**config.mk**
```make
export PLATFORM = ihp-sg13g2
export DESIGN_NAME = decrementer_serial_unit
export DESIGN_NICKNAME = d
export VERILOG_FILES = /design/src/rtl/decrementer_serial_unit.sv
export SDC_FILE = /design/constraint.sdc
export NUM_CORES = 1
export LEC_CHECK = 0
export ABC_AREA = 1
export BUFFER_PORTS_ARGS = -buffer_cell sg13g2_buf_2
export CORE_MARGIN = 20
export CORE_UTILIZATION = 35
export CTS_CLUSTER_SIZE = 8
export DETAILED_ROUTE_END_ITERATION = 8
export GPL_TIMING_DRIVEN = 0
export SLEW_MARGIN = 40
export SYNTH_ARGS = -nofsm -noshare
export SYNTH_HDL_FRONTEND = slang
export SYNTH_SLANG_ARGS = --single-unit
```
**constraint.sdc**
```tcl
create_clock -name Clk -period 2.3 [get_ports Clk]
set_input_delay 0.23 -clock Clk [delete_from_list [all_inputs] [get_ports Clk]]
set_output_delay 0.23 -clock Clk [all_outputs]
set_load 0.01 [all_outputs]
```
**src/rtl/decrementer_serial_unit.sv**
```systemverilog
// Bit-serial 4-bit decrementer: captures A or B on Start and ripples a borrow LSB first.
// Optional DEC_SATURATE_EN macro: an operand of zero yields Out=0 instead of wrapping to F.
module decrementer_serial_unit (
  input  logic       Clk,
  input  logic       Rst_n,
  input  logic       Start,
  input  logic       Sel,
  input  logic [3:0] A,
  input  logic [3:0] B,
  output logic       Ready,
  output logic       Busy,
  output logic       Done,
  output logic [3:0] Out,
  output logic       Borrow_Out
);

  typedef enum logic [1:0] {
    IDLE  = 2'd0,
    SHIFT = 2'd1,
    DONE  = 2'd2
  } state_t;

  state_t     state_reg;
  logic [3:0] op_reg;
  logic [3:0] res_reg;
  logic [3:0] out_reg;
  logic [1:0] bit_cnt_reg;
  logic       borrow_reg;
  logic       borrow_out_reg;
  logic       ready_reg;
  logic       busy_reg;
  logic       done_reg;

  logic [3:0] res_next;
  logic       borrow_next;
  logic [3:0] final_out;

  assign borrow_next = ~op_reg[bit_cnt_reg] & borrow_reg;

  // Only the bit selected by the counter changes; the rest of the partial result is kept.
  generate
    for (genvar gi = 0; gi < 4; gi++) begin : g_res_bit
      assign res_next[gi] = (bit_cnt_reg == 2'(gi)) ? (op_reg[gi] ^ borrow_reg) : res_reg[gi];
    end
  endgenerate

  // A borrow surviving the last bit means the operand was zero.
`ifdef DEC_SATURATE_EN
  assign final_out = borrow_next ? 4'h0 : res_next;
`else
  assign final_out = res_next;
`endif

  always_ff @(posedge Clk) begin
    if (!Rst_n) begin
      state_reg      <= IDLE;
      op_reg         <= 4'h0;
      res_reg        <= 4'h0;
      out_reg        <= 4'h0;
      bit_cnt_reg    <= 2'd0;
      borrow_reg     <= 1'b0;
      borrow_out_reg <= 1'b0;
      ready_reg      <= 1'b1;
      busy_reg       <= 1'b0;
      done_reg       <= 1'b0;
    end else begin
      case (state_reg)
        IDLE: begin
          if (Start) begin
            op_reg      <= Sel ? B : A;
            borrow_reg  <= 1'b1;
            bit_cnt_reg <= 2'd0;
            state_reg   <= SHIFT;
            ready_reg   <= 1'b0;
            busy_reg    <= 1'b1;
          end
        end
        SHIFT: begin
          res_reg     <= res_next;
          borrow_reg  <= borrow_next;
          bit_cnt_reg <= bit_cnt_reg + 2'd1;
          if (bit_cnt_reg == 2'd3) begin
            // Output registers load on the same edge that finishes bit 3.
            out_reg        <= final_out;
            borrow_out_reg <= borrow_next;
            state_reg      <= DONE;
            busy_reg       <= 1'b0;
            done_reg       <= 1'b1;
          end
        end
        DONE: begin
          state_reg <= IDLE;
          done_reg  <= 1'b0;
          ready_reg <= 1'b1;
        end
        default: begin
          state_reg <= IDLE;
          ready_reg <= 1'b1;
          busy_reg  <= 1'b0;
          done_reg  <= 1'b0;
        end
      endcase
    end
  end

  assign Ready      = ready_reg;
  assign Busy       = busy_reg;
  assign Done       = done_reg;
  assign Out        = out_reg;
  assign Borrow_Out = borrow_out_reg;

endmodule

```
==> results of run 1 <==
[cells in the mapped netlist]
master    count  area share
a21oi_1      22        0.11
buf_1         2      0.0081
buf_2         1      0.0051
buf_4         1      0.0081
dfrbpq_1     20        0.55
inv_1        10       0.030
inv_4         2       0.012
nand2_1       7       0.028
nand2_2       1      0.0061
nand2b_1      2       0.010
nand3_1       4       0.020
nor2_1        8       0.032
nor2_2        2       0.012
nor2b_1       6       0.030
nor3_1        4       0.020
o21ai_1      16       0.081
tiehi         1      0.0041
xnor2_1       2       0.016
xor2_1        2       0.016
[layout make-up]
type / count / area (um2) / area share
Multi-Input combinational cell: 76 / 689 / 0.315
Sequential cell: 20 / 980 / 0.448
Buffer: 4 / 38.1 / 0.0174
Clock buffer: 5 / 72.6 / 0.0332
Timing Repair Buffer: 21 / 185 / 0.0846
Inverter: 12 / 76.2 / 0.0349
Tie cell: 20 / 145 / 0.0664
[placed cells by master, fill, tap and decap left out, types with 4 or more instances in the layout]
master,n
nand3_1,4
nand2_1,7
tiehi,20
buf_2,19
buf_1,5
nor2b_1,6
buf_4,6
inv_1,10
a21oi_1,22
nor2_1,8
nor3_1,4
dfrbpq_1,20
o21ai_1,16
[per-stage QoR]
stage	total power, uW	std cells	setup WS, ns	hold WS [ns]
final	722	158	1.28	0.230
after global routing	751	158	1.19	0.226
after floorplan	550	132	1.51	0.295
after global placement	569	150	1.39	0.279
after CTS	728	158	1.27	0.222
after detailed placement	573	153	1.28	0.291
[per-layer routing]
layer	up-vias	wire, um
Metal5	-	0
Metal2	351	1560
Metal1	462	-
Metal3	13	1460
Metal4	0	63
[kinds of logic after synthesis]
group,synth area share
XOR/XNOR,0.0324
other,0.00405
AND/OR/NAND/NOR,0.160
AO/OA/AOI/OAI,0.193
flip-flops,0.547
buffers and inverters,0.0638
[worst paths after layout]
path         cells past startpoint         start  slack [ns]          to
max reg2reg                      7  state_reg[0]        1.28      Out[3]
min reg2reg                      2    Borrow_Out        0.30  Borrow_Out
max                              7  state_reg[0]        1.28      Out[3]
min                              3         Rst_n        0.23      Out[0]
[worst max-delay path: stages, from the launching register on]
cell and delay, ns:
dfrbpq_1 0.23, inv_4 0.04, nor2_2 0.08, buf_1 0.20
nand2_2 0.15, inv_4 0.07, nor2_1 0.04, nor3_1 0.09
[power by group through the flow]
stage | Sequential (uW) | Clock (uW) | Combinational [uW]
2_1_floorplan | 505 | 0 | 45.1
5_1_grt | 503 | 173 | 74.7
3_3_place_gp | 506 | 0 | 62.6
3_5_place_dp | 507 | 0 | 65.8
4_1_cts | 502 | 160 | 66.3
6_report | 502 | 154 | 66.1
==> flow_metrics.py, run 1 <==
metrics = {
    "detailed_routing": {
        "viasPerCell": 5.23,
        "dr.first_iter.drc_count": 70,
        "detail-route-antenna-nets": 0,
        "detailedRoute.firstPassIterationCount": 4,
        "detailroute.via_count": 826,
        "wl_per_cell_um": 19.6,
        "routed_wl_um": 3090,
        "route.detailed.drc": 0,
    },
    "global_routing": {
        "grt_max_degree": 9,
        "initial_antenna_violation_count": 0,
        "gr-usage-metal4": 0,
        "wire_length_of_the_first_global_routing_pass_um": 4950,
        "gr-usage-metal3": 0.0640,
        "globalRouteTotalUtil": 0.0377,
        "busiest_layer": "Metal2",
        "metal2_demand_to_capacity_share_in_global_routing": 0.0899,
        "grt_overflow_total": 0,
        "number_of_global_route_vias_before_repair": 842,
    },
    "floorplanning": {
        "core_mm2": 0.00483,
        "tapCellCount": 0,
        "boundaryPins": 20,
        "fp.dieH_um": 112,
        "initial_core_util": 0.370,
        "std_cell_rows": 18,
        "die-area_mm2": 0.0124,
        "fp.dieW_um": 112,
    },
    "status": {
        "run_status": "finished, final reports clean",
    },
    "yosys": {
        "synth.lib_cells_used.distinct": 19,
        "synth_area_per_cell_um2": 15.8,
        "synth-seq-cells": 20,
        "sequential_fraction_of_the_synthesis_area": 0.547,
        "postSynthCellCount": 113,
        "synth.yosys.warnings": 1,
        "total_standard_cell_area_after_synthesis_mm2": 0.00179,
    },
    "placement": {
        "hpwlAfterDp_um": 2500,
        "placement.cell_area_mm2": 0.00211,
        "place_congestion": 0.532,
        "port-buffer-count": 18,
    },
    "power": {
        "clkPwrFrac": 0.213,
        "combinationalPowerShare": 0.092,
        "power_density_mw_per_mm2": 330,
        "p_seq_frac": 0.695,
        "power.switching_fraction": 0.169,
        "peakVddDrop_v": 0.00465,
        "internal_power_uw": 600,
        "leakagePower_uw": 0.173,
        "total_switching_power_uw": 122,
    },
    "setup_path": {
        "critical_path_arrival_ns": 1.08,
        "worst_ep_required_time_ns": 2.36,
        "worstSetupPathType": "register to register",
        "worst_setup_path_end_kind": "register",
        "crit_path_start_kind": "register",
        "crit_path_max_fanout": 8,
    },
    "sta": {
        "setup_viol_count_final": 0,
        "clock_skew_ns": 0.00167,
        "clock.fmax_mhz": 979,
        "pins_over_their_fanout_limit": 0,
        "max_slew.worst_pin.slew_ns": 0.175,
        "unrepaired_setup_endpoints_after_global_routing": "no",
        "final-max-slew-violation-count": 0,
        "final.period_utilization": 0.444,
        "max_slew_margin": 0.930,
        "total_negative_slack_ns": 0,
        "finalCriticalPeriod_ns": 1.02,
        "timing_hold_violations_final": 0,
    },
    "finish": {
        "final_layout_size_suffix_gt1_frac": 0.190,
        "final_core_utilization": 0.452,
        "filler_cell_count": 299,
        "area_growth_syn_to_layout_pct": 22.1,
        "finish.instance_area_mm2": 0.00219,
        "nets": 172,
        "diodes": 0,
    },
    "flow_run": {
        "max_cap_viol_count": 0,
    },
    "worst_hold_path": {
        "timing.hold.worst.class": "primary input to register",
    },
    "cts": {
        "max-clock-path-buffers": 2,
        "numClockSinks": 20,
        "clk_pin_slew_ns": 0.04,
        "hold_buffers": 0,
        "worst_skew_pair.late_latency_ns": 0.19,
        "cts_htree_levels": 2,
        "numCtsBuffers": 5,
        "clock_tree_from_tritoncts": "built",
        "number_of_cells_upsized_or_downsized_after_cts": 0,
        "clk_root_buffer_cell": "buf_4",
        "cts_setup_buffers": 0,
    },
}
Note: power is estimated with default switching activity, not from simulation.
==> run 2: changes to the inputs <==
clock period = 0.92 ns   (was 2.3 ns; I/O delays follow)
==> flow_metrics.py, run 2 (synthesized netlist as in run 1, its figures left out) <==
metrics = {
    "detailed_routing": {
        "route.detailed.drc": 0,
        "dr.first_iter.drc_count": 38,
        "detailroute.via_count": 832,
        "routed_wl_um": 3140,
        "wl_per_cell_um": 19.7,
        "detailedRoute.firstPassIterationCount": 4,
        "viasPerCell": 5.23,
        "detail-route-antenna-nets": 0,
    },
    "cts": {
        "numClockSinks": 20,
        "hold_buffers": 0,
        "cts_htree_levels": 2,
        "clk_pin_slew_ns": 0.04,
        "max-clock-path-buffers": 2,
        "worst_skew_pair.late_latency_ns": 0.19,
        "numCtsBuffers": 5,
        "clk_root_buffer_cell": "buf_4",
        "clock_tree_from_tritoncts": "built",
    },
    "finish": {
        "regArea_um2": 982,
        "area_growth_syn_to_layout_pct": 24.1,
        "diodes": 0,
        "leading_cell_types_in_the_layout_fill_and_taps_excluded": "22 x a21oi_1, 20 x tiehi, 20 x buf_2",
        "finish.instance_area_mm2": 0.00222,
        "multiInputGateArea_um2": 697,
        "final_layout_size_suffix_gt1_frac": 0.220,
        "filler_cell_count": 296,
        "layout_commonest_cell": "a21oi_1",
        "nets": 173,
    },
    "setup_path": {
        "worstSetupPathType": "register to register",
        "worstSetupStartpoint": "state_reg[0]",
        "critical_path.endpoint": "Out[3]",
        "worst_ep_required_time_ns": 0.98,
        "worstRegToRegCells": 7,
        "worst_setup_path_end_kind": "register",
        "crit_path_start_kind": "register",
        "max_stage_delay_ns": 0.21,
        "worst_path_max_delay_cell": "dfrbpq_2",
        "critical_path_arrival_ns": 0.92,
        "crit-reg2reg-capture": "Out[3]",
        "r2r_setup_slack_ns": 0.06,
        "timing.critical_path.mode_cell": "inv_4",
        "critical_path.cell_chain": "inv_4, nor2_2, buf_8, nand2_2, inv_4, nor2_1, nor3_1",
        "crit_path_max_fanout": 8,
        "worst_r2r_startpoint": "state_reg[0]",
    },
    "placement": {
        "port-buffer-count": 18,
        "hpwlAfterDp_um": 2500,
        "placement.cell_area_mm2": 0.00211,
        "place_congestion": 0.532,
    },
    "power": {
        "peakVddDrop_v": 0.00636,
        "combinationalPowerShare": 0.097,
        "clkPwrFrac": 0.212,
        "internal_power_uw": 1510,
        "total_switching_power_uw": 310,
        "power_density_mw_per_mm2": 818,
        "p_seq_frac": 0.692,
        "power.switching_fraction": 0.170,
        "leakagePower_uw": 0.172,
    },
    "global_routing": {
        "grt_overflow_total": 0,
        "busiest_layer": "Metal2",
        "number_of_global_route_vias_before_repair": 855,
        "metal2_demand_to_capacity_share_in_global_routing": 0.0899,
        "gr-usage-metal3": 0.0646,
        "grt_max_degree": 9,
        "initial_antenna_violation_count": 0,
        "globalRouteTotalUtil": 0.0378,
        "gr-usage-metal4": 0,
        "wire_length_of_the_first_global_routing_pass_um": 4980,
    },
    "sta": {
        "timing_hold_violations_final": 0,
        "finalCriticalPeriod_ns": 0.860,
        "unrepaired_setup_endpoints_after_global_routing": "no",
        "max_slew_margin": 0.928,
        "clock_skew_ns": 0.00180,
        "pins_over_their_fanout_limit": 0,
        "timing.hold.ws_ns": 0.0930,
        "max_slew.worst_pin.slew_ns": 0.180,
        "clock.fmax_mhz": 1160,
        "final-max-slew-violation-count": 0,
        "setup_viol_count_final": 0,
        "final.period_utilization": 0.935,
    },
    "floorplanning": {
        "tapCellCount": 0,
        "die-area_mm2": 0.0124,
        "fp.dieW_um": 112,
        "core_mm2": 0.00483,
        "boundaryPins": 20,
        "std_cell_rows": 18,
        "fp.dieH_um": 112,
        "initial_core_util": 0.370,
    },
    "flow_run": {
        "max_cap_viol_count": 0,
    },
    "status": {
        "run_status": "finished, final reports clean",
    },
    "worst_hold_path": {
        "timing.hold.worst.class": "primary input to register",
    },
}
[run 2: cell count changes in the layout (fill, tap and decap cells not counted), sizes merged]
cell  previous run  this run
buf             30        31
[run 2: worst min-delay path by stage]
stage	endpoint	cells after the start	start	slack [ns]
2_1_floorplan	op_reg[0]	2	Sel	0.23
3_3_place_gp	Done	2	Done	0.28
3_5_place_dp	Out[0]	3	Rst_n	0.28
4_1_cts	Out[0]	3	Rst_n	0.08
5_1_grt	bit_cnt_reg[0]	3	Rst_n	0.09
6_report	Out[0]	3	Rst_n	0.09
[run 2: repair_timing]
action,CTS,global route
setup buffers,0,1
pin swaps,0,1
gates resized for setup,4,3
setup endpoints to repair,10,11
[run 2: per-stage QoR]
step                       util  total power [uW]  worst slack [ns]  TNS [ns]  instances
final                     0.460              1820            0.0599         0        159
after global routing      0.460              1890          0.000530         0        159
after CTS                 0.456              1830           0.00631         0        158
after detailed placement  0.437              1430           -0.0962    -0.565        153
after global placement    0.433              1420           0.00799         0        150
after floorplan               -              1380             0.132         0        132
[run 2: final cells by class]
type,instances,area share
repair buffers,22,0.0947
inverters,12,0.0351
clock buffers,5,0.0327
multi-input cells,76,0.313
plain buffers,4,0.0171
tie cells,20,0.0653
flip-flops and latches,20,0.442
[run 2: worst max-delay path, delay by kind of cell (launching register included)]
family        cells  cell delay (ns)
simple gates      4             0.31
flops             1             0.21
buf+inv           3             0.19
[run 2: power by group through the flow]
| stage | registers [uW] | logic [uW] | clock network (uW) |
|---|---|---|---|
| global route | 1260 | 197 | 433 |
| detailed placement | 1270 | 164 | 0 |
| global placement | 1270 | 157 | 0 |
| floorplan | 1260 | 113 | 0 |
| finish | 1260 | 176 | 385 |
| CTS | 1260 | 173 | 400 |
[run 2: routing by layer]
layer   vias to the layer above  share of wire  routed length, um
Metal4                        0          0.016                 49
Metal2                      360           0.52               1620
Metal3                        7           0.47               1470
Metal5                        -              0                  0
Metal1                      465              -                  -
==> run 3: changes to the inputs <==
ABC_AREA = not set   (was 1)
BUFFER_PORTS_ARGS = not set   (was -buffer_cell sg13g2_buf_2)
CELL_PAD_IN_SITES_DETAIL_PLACEMENT = 1   (was not set)
CELL_PAD_IN_SITES_GLOBAL_PLACEMENT = 1   (was not set)
DONT_BUFFER_PORTS = 1   (was not set)
PLACE_DENSITY_LB_ADDON = 0.1   (was not set)
==> flow_metrics.py, run 3 <==
metrics = {
    "floorplanning": {
        "fp.dieW_um": 111,
        "std_cell_rows": 18,
        "fp.dieH_um": 111,
        "core_mm2": 0.00480,
        "boundaryPins": 20,
        "tapCellCount": 0,
        "die-area_mm2": 0.0123,
        "initial_core_util": 0.366,
    },
    "finish": {
        "layout_commonest_cell": "tiehi",
        "final_core_utilization": 0.438,
        "multiInputGateArea_um2": 758,
        "final_layout_size_suffix_gt1_frac": 0.147,
        "filler_cell_count": 342,
        "diodes": 0,
        "stdcell_count": 136,
        "leading_cell_types_in_the_layout_fill_and_taps_excluded": "20 x tiehi, 17 x dfrbpq_1, 13 x a21oi_1",
        "regArea_um2": 985,
        "finish.instance_area_mm2": 0.00210,
        "nets": 150,
        "area_growth_syn_to_layout_pct": 19.6,
    },
    "global_routing": {
        "initial_antenna_violation_count": 0,
        "wire_length_of_the_first_global_routing_pass_um": 4980,
        "globalRouteTotalUtil": 0.0383,
        "grt_max_degree": 9,
        "grt_overflow_total": 0,
        "number_of_global_route_vias_before_repair": 815,
    },
    "detailed_routing": {
        "detail-route-antenna-nets": 0,
        "dr.first_iter.drc_count": 26,
        "detailedRoute.firstPassIterationCount": 4,
        "wl_metal2_um": 1850,
        "wl_per_cell_um": 24.0,
        "routed-wl-metal3_um": 1400,
        "viasPerCell": 5.46,
        "routed_wl_um": 3260,
        "metal4_wirelength_um": 6,
        "detailroute.via_count": 742,
        "route.detailed.drc": 0,
    },
    "cts": {
        "clk_root_buffer_cell": "buf_4",
        "clk_pin_slew_ns": 0.04,
        "numCtsBuffers": 5,
        "clock_tree_from_tritoncts": "built",
        "max-clock-path-buffers": 2,
        "numClockSinks": 20,
        "worst_skew_pair.late_latency_ns": 0.19,
        "cts_htree_levels": 2,
    },
    "yosys": {
        "synth_top_cells_by_count": "20 x dfrbpq_1, 13 x a21oi_1, 12 x nor2_1, 9 x nor3_1, 8 x and2_1",
        "synth_area_per_cell_um2": 17.4,
        "area_share_of_the_largest_cell_type_after_synthesis": 0.557,
        "synth.lib_cells_used.distinct": 21,
        "yosysMostFrequentCell": "dfrbpq_1",
        "synthTopCellsByArea": "dfrbpq_1 56%, a21oi_1 6.7%, mux2_1 5.2%",
        "postSynthCellCount": 101,
        "synthFlopType": "dfrbpq_1",
        "synth-seq-cells": 20,
        "synth.yosys.warnings": 1,
        "sequential_fraction_of_the_synthesis_area": 0.557,
        "netlist.top_cell.by_area": "dfrbpq_1",
        "total_standard_cell_area_after_synthesis_mm2": 0.00176,
    },
    "setup_path": {
        "worst_ep_required_time_ns": 0.99,
        "worst_r2r_startpoint": "state_reg[0]",
        "r2r_setup_slack_ns": 0.05,
        "worst_setup_path_end_kind": "register",
        "crit-reg2reg-capture": "Borrow_Out",
        "crit_path_max_fanout": 7,
        "worstRegToRegCells": 5,
        "worstSetupPathType": "register to register",
        "crit_path_start_kind": "register",
        "critical_path_arrival_ns": 0.94,
    },
    "sta": {
        "final-max-slew-violation-count": 0,
        "finalCriticalPeriod_ns": 0.872,
        "pins_over_their_fanout_limit": 0,
        "max_slew.worst_pin.slew_ns": 0.189,
        "timing_hold_violations_final": 0,
        "clock.fmax_mhz": 1150,
        "total_negative_slack_ns": 0,
        "layout_setup_ws_ns": 0.0475,
        "setup_viol_count_final": 0,
        "unrepaired_setup_endpoints_after_global_routing": "yes",
        "final.period_utilization": 0.948,
        "max_slew_margin": 0.925,
        "clock_skew_ns": 0.00234,
    },
    "status": {
        "run_status": "finished, final reports clean",
    },
    "worst_hold_path": {
        "worstHoldPathCells": 2,
        "timing.hold.worst.class": "primary input to register",
        "min_from": "Start",
        "whs_endpoint": "state_reg[0]",
    },
    "placement": {
        "placement.cell_area_mm2": 0.00191,
        "pre_cts_slack_ns": -0.0919,
        "place_congestion": 0.493,
        "hpwlAfterDp_um": 2400,
        "port-buffer-count": 0,
        "place.detailed.instances": 122,
    },
    "power": {
        "power_density_mw_per_mm2": 837,
        "peakVddDrop_v": 0.00334,
        "leakagePower_uw": 0.164,
    },
    "flow_run": {
        "max_cap_viol_count": 0,
    },
}
## run 3: how the worst max path moves through the flow
stage	from	end	slack, ns
2_1_floorplan	state_reg[0]	Out[0]	0.06
3_3_place_gp	state_reg[0]	Out[0]	-0.05
3_5_place_dp	state_reg[0]	Out[1]	-0.09
4_1_cts	bit_cnt_reg[0]	Borrow_Out	0.004
5_1_grt	state_reg[0]	Borrow_Out	-0.02
6_report	state_reg[0]	Borrow_Out	0.05
## run 3: area by class of cell
cell class                      count  area share
Sequential cell                    20       0.469
Multi-Input combinational cell     74       0.361
Tie cell                           20      0.0690
Timing Repair Buffer               11      0.0500
Clock buffer                        5      0.0345
Inverter                            5      0.0138
Buffer                              1     0.00345
## run 3: logic make-up after synthesis
group | Yosys count | synth area share
buffers and inverters | 6 | 0.0196
and+or+nand+nor | 45 | 0.228
DFF | 20 | 0.557
other | 1 | 0.00413
xor gates and xnor gates | 3 | 0.0248
AOI/OAI and AO/OA | 21 | 0.115
muxes | 5 | 0.0516
## run 3: per-stage QoR
| step | hold WS, ns | total power [uW] |
|---|---|---|
| global placement | 0.164 | 1350 |
| global route | 0.0412 | 1820 |
| detailed placement | 0.165 | 1360 |
| finish | 0.0376 | 1760 |
| floorplan | 0.157 | 1330 |
| CTS | 0.0294 | 1770 |
## run 3: routing by layer
metal / global-route usage / share of wire
Metal5: 0 / 0
Metal4: 0 / 0.0018
Metal3: 0.0613 / 0.43
Metal2: 0.0964 / 0.57
## run 3: power breakdown
part	internal, uW	switching (uW)
clock network	200	191
registers	1220	25.6
logic	58.8	67.2
total	1480	284
## run 3: worst max-delay path, cell delays in order (launching register included)
cell and delay [ns]:
dfrbpq_2 0.23, nor2b_2 0.14, nand2_2 0.13, buf_4 0.11, nand2b_1 0.08, a21oi_1 0.06
## run 3: what timing repair did
| item | CTS | global route |
|---|---|---|
| pin swaps | 1 | 3 |
| resized for setup | 3 | 7 |
| setup buffers | 2 | 6 |
| hold buffers | 1 | 0 |
| endpoints found under the setup margin | 8 | 12 |
| endpoints found under the hold margin | 6 | 0 |
